File: src/rtl/tff_ctrl_pkg.sv
// Shared definitions for the toggle-flop counter sequencer: FSM state
// encoding and counting-direction constants.
package tff_ctrl_pkg;

  typedef enum logic [1:0] {
    ST_IDLE  = 2'b00,
    ST_RUN   = 2'b01,
    ST_PAUSE = 2'b10,
    ST_DONE  = 2'b11
  } state_e;

  localparam logic DIR_UP   = 1'b1;
  localparam logic DIR_DOWN = 1'b0;

endpackage

File: src/rtl/tff_bank.sv
// Bank of W synchronous toggle flip-flops; each stage flips when its T bit
// is set and clears on the active-low synchronous reset.
module tff_bank #(
  parameter int W = 4
) (
  input  logic         clk1,
  input  logic         s_reset,
  input  logic [W-1:0] t,
  output logic [W-1:0] q
);

  logic [W-1:0] q_q;
  logic [W-1:0] q_d;

  always_comb begin
    q_d = q_q ^ t;
  end

  for (genvar i = 0; i < W; i++) begin : g_stage
    always_ff @(posedge clk1) begin
      if (!s_reset) begin
        q_q[i] <= 1'b0;
      end else begin
        q_q[i] <= q_d[i];
      end
    end
  end

  assign q = q_q;

endmodule

File: src/rtl/tff_count_ctrl.sv
// Sequencer for a toggle-flop counter: decides each cycle which stages of the
// bank toggle to step, load, hold or clear the count.
module tff_count_ctrl
  import tff_ctrl_pkg::*;
#(
  parameter int W = 4
) (
  input  logic         clk1,
  input  logic         s_reset,
  input  logic         start,
  input  logic         pause,
  input  logic         clear,
  input  logic         up_dn,
  input  logic         cont,
  input  logic [W-1:0] limit,
  output logic [W-1:0] count,
  output logic         busy,
  output logic         done,
  output logic         wrap
);

  state_e       state_q, state_d;
  logic         up_q, up_d;
  logic         cont_q, cont_d;
  logic [W-1:0] limit_q, limit_d;
  logic         busy_q, busy_d;
  logic         done_q, done_d;
  logic         wrap_q, wrap_d;

  logic [W-1:0] q;
  logic [W-1:0] t;
  logic [W-1:0] step_t;
  logic [W-1:0] run_start_val;
  logic [W-1:0] new_start_val;
  logic [W-1:0] term_val;
  logic         at_term;

  tff_bank #(.W(W)) u_bank (
    .clk1    (clk1),
    .s_reset (s_reset),
    .t       (t),
    .q       (q)
  );

  // Single-step toggles: up flips bit i when all lower bits are 1, down when
  // all lower bits are 0.
  always_comb begin : step_gen
    logic ones_below;
    logic zeros_below;
    step_t      = '0;
    ones_below  = 1'b1;
    zeros_below = 1'b1;
    for (int i = 0; i < W; i++) begin
      step_t[i]   = (up_q == DIR_UP) ? ones_below : zeros_below;
      ones_below  = ones_below & q[i];
      zeros_below = zeros_below & ~q[i];
    end
  end

  always_comb begin
    run_start_val = (up_q == DIR_DOWN) ? limit_q : '0;
    new_start_val = (up_dn == DIR_DOWN) ? limit : '0;
    term_val      = (up_q == DIR_UP) ? limit_q : '0;
    at_term       = (q == term_val);
  end

  always_comb begin
    state_d = state_q;
    up_d    = up_q;
    cont_d  = cont_q;
    limit_d = limit_q;
    done_d  = 1'b0;
    wrap_d  = 1'b0;
    t       = '0;

    if (clear) begin
      t       = q;
      state_d = ST_IDLE;
    end else begin
      unique case (state_q)
        ST_IDLE, ST_DONE: begin
          if (start) begin
            up_d    = up_dn;
            cont_d  = cont;
            limit_d = limit;
            t       = q ^ new_start_val;
            state_d = ST_RUN;
          end
        end
        ST_RUN: begin
          if (pause) begin
            state_d = ST_PAUSE;
          end else if (at_term) begin
            if (cont_q) begin
              t      = q ^ run_start_val;
              wrap_d = 1'b1;
            end else begin
              done_d  = 1'b1;
              state_d = ST_DONE;
            end
          end else begin
            t = step_t;
          end
        end
        ST_PAUSE: begin
          if (!pause) begin
            state_d = ST_RUN;
          end
        end
        default: begin
          state_d = ST_IDLE;
        end
      endcase
    end

    busy_d = (state_d == ST_RUN) || (state_d == ST_PAUSE);
  end

  always_ff @(posedge clk1) begin
    if (!s_reset) begin
      state_q <= ST_IDLE;
      up_q    <= DIR_UP;
      cont_q  <= 1'b0;
      limit_q <= '0;
      busy_q  <= 1'b0;
      done_q  <= 1'b0;
      wrap_q  <= 1'b0;
    end else begin
      state_q <= state_d;
      up_q    <= up_d;
      cont_q  <= cont_d;
      limit_q <= limit_d;
      busy_q  <= busy_d;
      done_q  <= done_d;
      wrap_q  <= wrap_d;
    end
  end

  assign count = q;
  assign busy  = busy_q;
  assign done  = done_q;
  assign wrap  = wrap_q;

endmodule

File: config.mk
export PLATFORM = asap7
export DESIGN_NAME = tff_count_ctrl
export DESIGN_NICKNAME = d
export VERILOG_FILES = /design/src/rtl/tff_ctrl_pkg.sv /design/src/rtl/tff_bank.sv /design/src/rtl/tff_count_ctrl.sv
export SDC_FILE = /design/constraint.sdc
export NUM_CORES = 1
export LEC_CHECK = 0
export BUFFER_PORTS_ARGS = -buffer_cell BUFx2_ASAP7_75t_R
export CAP_MARGIN = 10
export CORE_MARGIN = 1.5
export CORE_UTILIZATION = 51
export CORNER = WC
export CTS_CLUSTER_DIAMETER = 5
export DETAILED_ROUTE_END_ITERATION = 7
export GPL_TIMING_DRIVEN = 0
export PLACE_DENSITY = 0.72
export RECOVER_POWER = 25
export SETUP_SLACK_MARGIN = 20.0
export SYNTH_ARGS = -nofsm -noshare
export SYNTH_HDL_FRONTEND = slang
export SYNTH_SLANG_ARGS = --single-unit
File: constraint.sdc
# times in ps, capacitances in fF
create_clock -name clk1 -period 380 [get_ports clk1]
set_input_delay 95 -clock clk1 [delete_from_list [all_inputs] [get_ports clk1]]
set_output_delay 95 -clock clk1 [all_outputs]
set_load 10 [all_outputs]
; ---- Yosys cells after proc, flatten, opt, wreduce, memory -nomap -nowiden
; Cells that the tools add are included.
[op_classes]
n_eq_ne = 6
muxes = 21
n_bitwise = 14
reduce_logical = 5
[op_table]
columns = op, n
row1 = 4-bit 2-to-1 mux, 8
row2 = 2-bit 2-to-1 mux, 6
row3 = 4-bit XOR, 3
row4 = 4-bit one-hot mux with 2 select lines, 1
row5 = 1-bit inverter, 7
row6 = "2-bit == test, second input constant", 3
row7 = 2-bit one-hot mux with 3 select lines, 1
row8 = 1-bit 2-to-1 mux, 5
row9 = 5-bit OR reduction, 1
row10 = 1-bit AND, 4
row11 = "2-bit by 1-bit == test with 1-bit output, second input constant", 2
row12 = 4-bit == test, 1
row13 = 3-bit AND reduction, 1
row14 = 2-bit zero test, 1
row15 = 2-bit OR reduction, 1
row16 = 1-bit logical OR, 1
[word_totals]
reg_bits = 15
input_bits = 11
out_inout_bits = 7
elab_cells = 57

; ---- Depth between registers and ports, before layout
; Gate-level depths: netlist (run 1).
[logic_depth]
ltp_word = 9
depth_mapped = 9
ltp_nobuf = 6

; ---- By module
; From an unflattened synthesis (run 1), not the netlist that was laid out.
[hier_totals]
cells_unflattened = 142
hier_area_um2 = 17.423
[modules_own_cells]
columns = module, n_inst, cells_each, area_each_um2, seq_area_each_um2
row1 = tff_count_ctrl, 1, 126, 14.799, 3.208
row2 = tff_bank, 1, 16, 2.624, 1.166

; ---- Least setup slack after synthesis (run 1)
; OpenSTA, ideal clock, no wires.
[synth_timing]
kind = reg-to-reg
startpoint = reg u_bank.q_q[1] (netlist: u_bank.q[1])
endpoint = reg u_bank.q_q[3] (netlist: u_bank.q[3])
setup_time_ps = 7.9
arrival_ps = 446.5
t_required_ps = 372.1
path_slack_ps = -74.4
stages_incl_launch_ff = 10
path_buffers = 3
synth_period_minus_slack_ps = 454.4
path_cell_list = DFFHQNx1 -> BUFx6f -> INVx2 -> AND4x1 -> OA33x2 -> BUFx6f -> NOR2x2 -> OR4x1 -> OA211x2 -> BUFx6f
[synth_via]
elab_chain_len = 9
word_cells_on_any_way = 12
classes_between = 1 x eq/ne / 5 x mux / 6 x bitwise
[synth_lines]
columns = item, line
row1 = start: declaration, tff_bank.sv:12  ; logic [W-1:0] q_q;
row2 = start signal: indexed assignment, tff_bank.sv:24  ; q_q[i] <= q_d[i];
row3 = 1-bit inverter, tff_count_ctrl.sv:56  ; zeros_below = zeros_below & ~q[i];
row4 = 1-bit AND (2 in a row), tff_count_ctrl.sv:56
row5 = 1-bit 2-to-1 mux, tff_count_ctrl.sv:54  ; step_t[i] = (up_q == DIR_UP) ? ones_below : zeros_below;
row6 = 4-bit 2-to-1 mux (*), tff_count_ctrl.sv:93  ; end else if (at_term) begin
row7 = 4-bit 2-to-1 mux (*), tff_count_ctrl.sv:91  ; if (pause) begin
row8 = 4-bit one-hot mux with 2 select lines (*), tff_count_ctrl.sv:80  ; unique case (state_q)
row9 = 4-bit 2-to-1 mux (*), tff_count_ctrl.sv:76  ; if (clear) begin
row10 = 4-bit XOR (*), tff_bank.sv:16  ; q_d = q_q ^ t;
; Every way passes the cells marked *; elsewhere a longest branch is shown, timed or not.
; A chain may end at the register's enable or synchronous reset.

; ---- Worst setup path after layout (run 1)
[layout_timing]
startpoint = reg u_bank.q_q[0] (netlist: u_bank.q[0])
endpoint = reg u_bank.q_q[1] (netlist: u_bank.q[1])
[layout_via]
elab_chain_len = 7
word_cells_on_any_way = 8
classes_between = 1 x eq/ne / 5 x mux / 2 x bitwise
[layout_lines]
columns = item, line
row1 = "parallel branches: the longest is 2 deep, another holds 4-bit == test", --
row2 = 4-bit 2-to-1 mux (*), tff_count_ctrl.sv:93
row3 = 4-bit 2-to-1 mux (*), tff_count_ctrl.sv:91
row4 = 4-bit one-hot mux with 2 select lines (*), tff_count_ctrl.sv:80
row5 = 4-bit 2-to-1 mux (*), tff_count_ctrl.sv:76
row6 = 4-bit XOR (*), tff_bank.sv:16
; Mark *: on every way between the ends.

==> run summary, run 1 <==
outcome = complete, but fails checks
failing checks = negative setup slack
RSZ-0062 raised after global routing = yes
Synth Warn # = 1
final setup violating endpoints = 8
Syn Nets = 150
CTS root buf = BUFx2
row cnt = 20
setup skew after layout = 5.34 ps
diode count = 0
Startpoint Class = flip-flop
Hold Slack = 54.3 ps
Nets = 181
fin. max-slew vios = 0
Initial Util = 53.7%
worst r2r dst = u_bank.q[1]$_SDFF_PN0_
DP Worst Slack = -69.5 ps
Wirelength per Cell = 1.41 um
drt via density = 6.17
worst-path maximum fanout = 6
via count = 1290
hold_buf cts = 0
peak supply drop = 0.00275 V
GPL Wtd Cong = 0.490
worst path required time = 429 ps
Final ANT Viol Nets = 0
Die Y = 8.65 um
final core utilization = 67.4%
slew margin rel. = 66.5%
Setup crit end kind = flip-flop
Yosys cell types = 29
Mean Syn Cell Area = 0.117 um^2
Crit Path Class = flip-flop to flip-flop
Final TNS setup = -284 ps
Residual DRC = 0
Max-cap violations = 0
htree depth = 1
area delta synth->final = 25.6%
Hold Crit Depth = 2
worst r2r src = u_bank.q[0]$_SDFF_PN0_
crit path DAT = 476 ps
Worst-Margin Slew = 107 ps
Die Wd = 8.65 um
top_reg_cell synth = DFFHQNx1
Initial DRC Count = 45
# port buffers = 17
CTS tree = done
#FFs+latches synth = 15
GR Util All Layers = 4.93%
Worst R2R Path Depth = 8
total die area = 74.8 um^2
Synth Instances = 139
Synth Cell Area = 16.3 um^2
I/O pins = 18
final worst-path cycle share = 112%
Post-Route WL = 295 um
share of cells above drive strength 1 = 44.4%
number of global-route vias before repair = 1186
DR pass1 iterations = 2
HP Start = s_reset
reg2reg setup slack = -47 ps
top-area cell type share of the netlist area = 26.9%
HPWL Detailed = 240 um
clock buffer depth = 2
Area contributors post-synth = DFFHQNx1 27%, AO21x1 9.7%, AND3x1 5.9%
asr flop ratio synth = 0%
fin worst setup slack = -46.6 ps
hold endpoint = up_q$_SDFFE_PN1P_
first-pass GRT wire length = 498 um
pin count of the biggest net entering global routing = 11
Clock transition at path regs = 43 ps
worst skew pair latency = 63 ps
sequential area share after synthesis = 26.9%
cts bufs inserted = 3
Leakage = 278 nW
Fmax achieved = 2340 MHz
Hold Path Class = input pin to flip-flop
Pwr Density = 4790 mW/mm^2
Core ar. = 30.3 um^2
Fin. Hold Viols = 0
sink count of the clock tree = 15
crit path time final = 427 ps
total gr overflow = 0
dominant cell type by area after synthesis = DFFHQNx1
## worst max-delay path by stage
stage / from / to / slack [ps] / cells past startpoint
global placement: up_q$_SDFFE_PN1P_ / u_bank.q[3]$_SDFF_PN0_ / -69 / 8
floorplan: u_bank.q[0]$_SDFF_PN0_ / u_bank.q[3]$_SDFF_PN0_ / -55 / 9
global route: u_bank.q[0]$_SDFF_PN0_ / busy$_SDFF_PN0_ / -57 / 9
detailed placement: u_bank.q[0]$_SDFF_PN0_ / u_bank.q[3]$_SDFF_PN0_ / -69 / 9
CTS: u_bank.q[0]$_SDFF_PN0_ / u_bank.q[1]$_SDFF_PN0_ / -44 / 8
finish: u_bank.q[0]$_SDFF_PN0_ / u_bank.q[1]$_SDFF_PN0_ / -47 / 8
## worst max-delay path, cell delays in order (launching register included)
cell	delay, ps
DFFHQNx1	87
BUFx12	49
XNOR2x1	31
AND4x1	30
OA33x2	61
BUFx6f	36
NAND2x1	26
AND4x1	50
OA31x2	40
## through the flow
stage,instances,cell area [um^2],power (mW)
3_5_place_dp,196,19.0,0.0734
2_1_floorplan,139,16.6,0.0685
3_3_place_gp,196,19.0,0.0732
6_report,209,20.4,0.0979
5_1_grt,209,20.4,0.101
4_1_cts,206,20.0,0.0969
## power by group
| part | total, mW | internal (mW) | leakage (nW) | switching, mW |
|---|---|---|---|---|
| Sequential | 0.0410 | 0.0391 | 40.4 | 0.00179 |
| Combinational | 0.0368 | 0.0190 | 234 | 0.0176 |
| Clock | 0.0200 | 0.00832 | 3.77 | 0.0117 |
| Total | 0.0979 | 0.0665 | 278 | 0.0311 |
## cells in the mapped netlist, types with 2 or more instances
cell / instances
AND3x1: 11
XNOR2x1: 2
INVx2: 2
NAND2x1: 9
OR4x1: 2
OA21x2: 3
AND4x1: 7
DFFHQNx1: 15
AND2x2: 5
BUFx6f: 4
AOI21x1: 3
BUFx2: 8
OA211x2: 8
INVx1: 18
XNOR2x2: 2
AOI211x1: 3
OR3x1: 8
AO21x1: 18
## registers in the layout (all words and copies together), names as in the netlist
name / count
up_q: 1
state_q: 2
limit_q: 4
wrap: 1
u_bank.q: 4
done: 1
cont_q: 1
busy: 1
## routing by layer
metal  global-route usage (%)  wire length [um]  vias to the layer above
M7                          0                 0                        -
M6                          0                 0                        0
M5                       1.31                 5                        0
M4                       1.99                25                        8
M3                       9.42               138                       59
M2                       11.3               126                      691
M1                          -                 -                      532
## cells by family (layout without fill, tap and decap cells)
logic type / after synthesis / count (layout) / synth area share, %
AOI/OAI and AO/OA: 38 / 38 / 25.6
and+or+nand+nor: 47 / 47 / 27.4
xor gates and xnor gates: 5 / 5 / 5.11
DFF: 15 / 15 / 26.9
buffers and inverters: 34 / 64 / 15.0
## what timing repair did
action | CTS | global route
pin swaps | 5 | 7
endpoints found under the setup margin | 17 | 15
setup buffers | 7 | 3
gates resized for setup | 15 | 7
## cells in the final DEF (no fill, tap or decap), drive strengths merged, types with 4 or more instances in the layout
| cell | n |
|---|---|
| AND2 | 5 |
| AND3 | 11 |
| AND4 | 7 |
| AO21 | 18 |
| BUF | 43 |
| DFFHQN | 15 |
| INV | 21 |
| NAND2 | 10 |
| OA211 | 8 |
| OR3 | 8 |
| XNOR2 | 4 |
## area by class of cell
| class | count | area (um^2) |
|---|---|---|
| timing repair buffer | 27 | 2.35 |
| clock buffer | 4 | 0.292 |
| tap | 40 | 1.17 |
| inverter | 21 | 1.17 |
| sequential | 15 | 4.37 |
| multi-input combinational | 90 | 9.75 |
| buffer | 12 | 1.34 |
| fill | 184 | 9.89 |
Power figures use the tool's default switching activity.
==> inputs of run 2 (changes only) <==
- CORE_UTILIZATION: 51 -> 50
- PLACE_DENSITY: 0.72 -> 0.71
==> run 2 against run 1 <==
  * Die area increased by 1.3%
  * Sequential share of layout area increased by 0.12 points
  * Fmax about the same
  * Non-clock buffer count unchanged
  * Wire length increased by 3.4%
  * Count of clock-buffer cells in the layout unchanged
  * Combinational power decreased by 3%
  * The flow still finishes with violations (negative setup slack)
  * Total power decreased by 1.2%
  * Global-route usage about the same
  * Cell count unchanged
  * Clock power about the same
  * Critical path type unchanged
  * Via count decreased by 3.0%
==> run summary, run 2 (same netlist as run 1, synthesis figures left out) <==
outcome = complete, but fails checks (unchanged)
failing checks = negative setup slack (unchanged)
Pwr Density = 4760 mW/mm^2 (was 4790 mW/mm^2)
Die Y = 8.70 um (was 8.65 um)
setup skew after layout = 4.84 ps (was 5.34 ps)
clock buffer depth = 2 (unchanged)
crit path time final = 426 ps (was 427 ps)
HP Start = s_reset (unchanged)
drt via density = 5.99 (was 6.17)
Hold Slack = 54.2 ps (was 54.3 ps)
Nets = 181 (unchanged)
commonest cells after routing, fill and taps aside = 31 x BUFx2, 18 x AO21x1, 16 x INVx1, 15 x DFFHQNx1, 11 x AND3x1 (was 27 x BUFx2, 18 x AO21x1, 16 x INVx1, 15 x DFFHQNx1, 11 x AND3x1)
Die Wd = 8.70 um (was 8.65 um)
worst skew pair latency = 63 ps (about the same)
Crit Path Class = flip-flop to flip-flop (unchanged)
final setup violating endpoints = 6 (was 8)
CTS tree = done (unchanged)
worst path required time = 442 ps (was 429 ps)
RSZ-0062 raised after global routing = yes (unchanged)
area delta synth->final = 24.9% (was 25.6%)
worst-path maximum fanout = 9 (was 6)
Initial Util = 53.1% (was 53.7%)
Fmax achieved = 2350 MHz (was 2340 MHz)
worst r2r src = u_bank.q[2]$_SDFF_PN0_ (was u_bank.q[0]$_SDFF_PN0_)
Final ANT Viol Nets = 0 (unchanged)
crit path DAT = 488 ps (was 476 ps)
cts bufs inserted = 3 (unchanged)
total die area = 75.8 um^2 (was 74.8 um^2)
most common cell after layout, fill and taps aside = BUFx2 (unchanged)
final core utilization = 66.4% (was 67.4%)
Worst-Margin Slew = 103 ps (was 107 ps)
hold_buf cts = 0 (unchanged)
diode count = 0 (unchanged)
# port buffers = 17 (unchanged)
Initial DRC Count = 43 (was 45)
M3 WL = 146 um (was 138 um)
row cnt = 20 (unchanged)
share of cells above drive strength 1 = 44.4% (unchanged)
Hold Crit Depth = 2 (unchanged)
DR pass1 iterations = 3 (was 2)
Core ar. = 30.6 um^2 (was 30.3 um^2)
I/O pins = 18 (unchanged)
Clock transition at path regs = 43 ps (about the same)
Max-cap violations = 0 (unchanged)
Wirelength per Cell = 1.46 um (was 1.41 um)
Setup crit end kind = flip-flop (unchanged)
Hold Path Class = input pin to flip-flop (unchanged)
CTS root buf = BUFx2 (unchanged)
peak supply drop = 0.00273 V (was 0.00275 V)
worst r2r dst = busy$_SDFF_PN0_ (was u_bank.q[1]$_SDFF_PN0_)
Worst R2R Path Depth = 9 (was 8)
Post-Route WL = 305 um (was 295 um)
number of global-route vias before repair = 1154 (was 1186)
final worst-path cycle share = 112% (about the same)
sink count of the clock tree = 15 (unchanged)
M4 WL = 34 um (was 25 um)
M2 WL = 119 um (was 126 um)
via count = 1251 (was 1290)
Residual DRC = 0 (unchanged)
Startpoint Class = flip-flop (unchanged)
GR Util All Layers = 4.92% (was 4.93%)
Fin. Hold Viols = 0 (unchanged)
reg2reg setup slack = -46 ps (was -47 ps)
hold endpoint = up_q$_SDFFE_PN1P_ (unchanged)
fin. max-slew vios = 0 (unchanged)
GPL Wtd Cong = 0.500 (was 0.490)
first-pass GRT wire length = 500 um (was 498 um)
filler cell count = 168 (was 184)
total gr overflow = 0 (unchanged)
slew margin rel. = 67.8% (was 66.5%)
htree depth = 1 (unchanged)
Leakage = 274 nW (was 278 nW)
fin worst setup slack = -46.1 ps (was -46.6 ps)
pin count of the biggest net entering global routing = 11 (unchanged)
HPWL Detailed = 238 um (was 240 um)
run 2: where the power goes:
part	leakage [nW]	total (mW)	switching [mW]	internal (mW)
sequential	40.4	0.0409	0.00176	0.0391
combinational	230	0.0358	0.0176	0.0180
clock	3.77	0.0199	0.0116	0.00832
run 2: worst max path at each step:
| stage | slack [ps] | cells after the start | endpoint | startpoint |
|---|---|---|---|---|
| floorplan | -55 | 9 | u_bank.q[3]$_SDFF_PN0_ | u_bank.q[0]$_SDFF_PN0_ |
| global placement | -69 | 8 | u_bank.q[3]$_SDFF_PN0_ | up_q$_SDFFE_PN1P_ |
| detailed placement | -70 | 8 | u_bank.q[3]$_SDFF_PN0_ | up_q$_SDFFE_PN1P_ |
| CTS | -46 | 9 | busy$_SDFF_PN0_ | u_bank.q[0]$_SDFF_PN0_ |
| global route | -58 | 7 | u_bank.q[1]$_SDFF_PN0_ | limit_q[2]$_SDFFE_PN0P_ |
| finish | -46 | 9 | busy$_SDFF_PN0_ | u_bank.q[2]$_SDFF_PN0_ |
run 2: area by class of cell:
class                           count  area, um^2  area share (%)
Multi-Input combinational cell     90        9.75            48.0
Clock buffer                        4       0.292            1.43
Buffer                             12        1.33            6.53
Timing Repair Buffer               27        2.25            11.0
Tap cell                           40        1.17            5.74
Sequential cell                    15        4.37            21.5
Inverter                           21        1.17            5.74
run 2: worst max-delay path, cell delays in order (launching register included):
cell and delay (ps):
DFFHQNx1 87, BUFx6f 39, XNOR2x1 32, AND4x1 30
OA33x2 65, BUFx6f 37, BUFx6f 28, AO21x1 35
AND2x2 34, OA21x2 36
run 2: per-stage QoR:
stage	instances	worst slack (ps)	total power, mW	setup TNS, ps	cell area (um^2)
after global placement	196	-69.3	0.0733	-203	19.0
final	209	-46.1	0.0967	-226	20.3
after global routing	209	-57.6	0.0999	-301	20.3
after floorplan	139	-55.2	0.0685	-136	16.6
after CTS	209	-45.6	0.0966	-228	20.2
after detailed placement	196	-70.1	0.0734	-208	19.0
run 2: timing repair:
action                                  CTS  global route
endpoints found under the setup margin   17            15
endpoints found under the hold margin     0             0
pin swaps                                 7             6
resized for setup                        12             5
setup buffers                            10             0
run 2: routing by layer:
layer / share of wire (%) / up-vias / GRT usage (%)
M1: - / 532 / -
M2: 39 / 643 / 11.1
M3: 48 / 66 / 9.31
M4: 11 / 10 / 2.24
M5: 1.6 / 0 / 1.24
M6: 0 / 0 / 0
M7: 0 / - / 0
==> inputs of run 3 (changes only) <==
- PLACE_DENSITY: 0.71 -> 0.79
==> run 3 against run 2 <==
  * The run still ends with negative setup slack unresolved
  * Critical path depth shrank 1
  * First-iteration DRC count shrank 63%
  * Count of clock-buffer cells in the layout is the same
  * Worst setup slack lost 1.0 ps
  * Clock power grew 38%
  * Global-route usage grew 0.35 points
  * Die area is the same
  * Total power grew 11%
  * Sequential share of layout area shrank 0.42 points
  * Sequential power is essentially flat
  * Clock skew grew 1.4 ps
  * Highest routed layer unchanged
==> run summary, run 3 (same netlist as run 1, synthesis figures left out) <==
RSZ-0062 raised after global routing = yes (unchanged)
Startpoint Class = flip-flop (unchanged)
setup skew after layout = 6.23 ps (was 4.84 ps)
Max-cap violations = 0 (unchanged)
area delta synth->final = 27.4% (was 24.9%)
fin worst setup slack = -47.2 ps (was -46.1 ps)
Initial Util = 53.1% (unchanged)
worst skew pair latency = 66 ps (was 63 ps)
fin. max-slew vios = 0 (unchanged)
pin count of the biggest net entering global routing = 11 (unchanged)
Worst-Margin Slew = 108 ps (was 103 ps)
most common cell after layout, fill and taps aside = BUFx2 (unchanged)
crit path time final = 427 ps (was 426 ps)
Hold Path Class = input pin to flip-flop (unchanged)
cts bufs inserted = 3 (unchanged)
clock buffer depth = 2 (unchanged)
Clock transition at path regs = 47 ps (was 43 ps)
failing checks = negative setup slack (unchanged)
CTS root buf = BUFx2 (unchanged)
DR pass1 iterations = 2 (was 3)
crit path DAT = 479 ps (was 488 ps)
number of global-route vias before repair = 1214 (was 1154)
final setup violating endpoints = 8 (was 6)
sink count of the clock tree = 15 (unchanged)
Leakage = 283 nW (was 274 nW)
share of cells above drive strength 1 = 44.6% (was 44.4%)
total power = 0.107 mW (was 0.0967 mW)
total gr overflow = 0 (unchanged)
Worst R2R Path Depth = 8 (was 9)
commonest cells after routing, fill and taps aside = 26 x BUFx2, 18 x AO21x1, 15 x INVx1, 15 x DFFHQNx1, 11 x AND3x1 (was 31 x BUFx2, 18 x AO21x1, 16 x INVx1, 15 x DFFHQNx1, 11 x AND3x1)
HP Start = s_reset (unchanged)
Hold Crit Depth = 2 (unchanged)
via count = 1286 (was 1251)
drt via density = 6.18 (was 5.99)
Crit Path Class = flip-flop to flip-flop (unchanged)
I/O pins = 18 (unchanged)
diode count = 0 (unchanged)
Residual DRC = 0 (unchanged)
peak supply drop = 0.00270 V (was 0.00273 V)
hold endpoint = up_q$_SDFFE_PN1P_ (unchanged)
total die area = 75.8 um^2 (unchanged)
CP Launch Point = u_bank.q[0]$_SDFF_PN0_ (was u_bank.q[2]$_SDFF_PN0_)
Wirelength per Cell = 1.57 um (was 1.46 um)
GPL Wtd Cong = 0.499 (was 0.500)
Die Y = 8.70 um (unchanged)
Core ar. = 30.6 um^2 (unchanged)
outcome = complete, but fails checks (unchanged)
row cnt = 20 (unchanged)
Fmax achieved = 2340 MHz (was 2350 MHz)
Post-Route WL = 326 um (was 305 um)
final worst-path cycle share = 112% (about the same)
worst-path maximum fanout = 6 (was 9)
DP Worst Slack = -70.9 ps (was -70.1 ps)
worst path required time = 432 ps (was 442 ps)
worst r2r dst = u_bank.q[1]$_SDFF_PN0_ (was busy$_SDFF_PN0_)
htree depth = 1 (unchanged)
# port buffers = 17 (unchanged)
Nets = 180 (was 181)
HPWL Detailed = 242 um (was 238 um)
Final TNS setup = -254 ps (was -226 ps)
Final ANT Viol Nets = 0 (unchanged)
Setup crit end kind = flip-flop (unchanged)
Die Wd = 8.70 um (unchanged)
GR Util All Layers = 5.27% (was 4.92%)
reg2reg setup slack = -47 ps (was -46 ps)
CTS tree = done (unchanged)
worst r2r src = u_bank.q[0]$_SDFF_PN0_ (was u_bank.q[2]$_SDFF_PN0_)
Initial DRC Count = 16 (was 43)
Fin. Hold Viols = 0 (unchanged)
first-pass GRT wire length = 532 um (was 500 um)
slew margin rel. = 66.4% (was 67.8%)
Pwr Density = 5180 mW/mm^2 (was 4760 mW/mm^2)
-- run 3: critical path, cell delays in order, from the launching register on --
cell and delay [ps]:
DFFHQNx1 88, BUFx12 49, XNOR2x1 31, AND4x1 28
OA33x2 62, BUFx6f 37, NAND2x1 26, AND4x1 51
OA31x2 40
-- run 3: report_power, final --
| part | switching, mW | internal, mW | leakage [nW] |
|---|---|---|---|
| sequential | 0.00188 | 0.0391 | 40.4 |
| combinational | 0.0184 | 0.0204 | 236 |
| clock | 0.0125 | 0.0149 | 7.07 |
-- run 3: how the worst max path moves through the flow --
stage,slack [ps],endpoint
6_report,-47,u_bank.q[1]$_SDFF_PN0_
3_5_place_dp,-71,u_bank.q[3]$_SDFF_PN0_
3_3_place_gp,-68,u_bank.q[3]$_SDFF_PN0_
2_1_floorplan,-55,u_bank.q[3]$_SDFF_PN0_
4_1_cts,-45,u_bank.q[1]$_SDFF_PN0_
5_1_grt,-53,u_bank.q[0]$_SDFF_PN0_
-- run 3: layer usage --
layer	wire, um	track usage, %	vias up
M1	-	-	530
M5	10	1.68	0
M2	126	11.4	679
M3	162	10.3	66
M6	0	0	0
M4	27	2.24	11
M7	0	0	-
-- run 3: what timing repair did --
item | CTS | global route
pin swaps | 7 | 4
resized for setup | 18 | 11
setup buffers | 8 | 6
setup endpoints to repair | 15 | 16
hold buffers | 0 | 0
-- run 3: layout make-up --
type                    instances  area [um^2]
repair buffers                 30         2.74
flip-flops and latches         15         4.37
clock buffers                   4        0.423
inverters                      21         1.18
plain buffers                   8         1.04
well taps                      40         1.17
fillers                       174         9.89
multi-input cells              90         9.81
-- run 3: through the flow --
step	instance area (um^2)	hold WS (ps)	instances	util, %
after floorplan	16.6	88.3	139	-
after global placement	19.0	113	196	62.1
after detailed placement	19.0	113	196	62.1
after CTS	20.4	52.4	207	66.5
after global routing	20.7	52.5	208	67.7
final	20.7	52.2	208	67.7
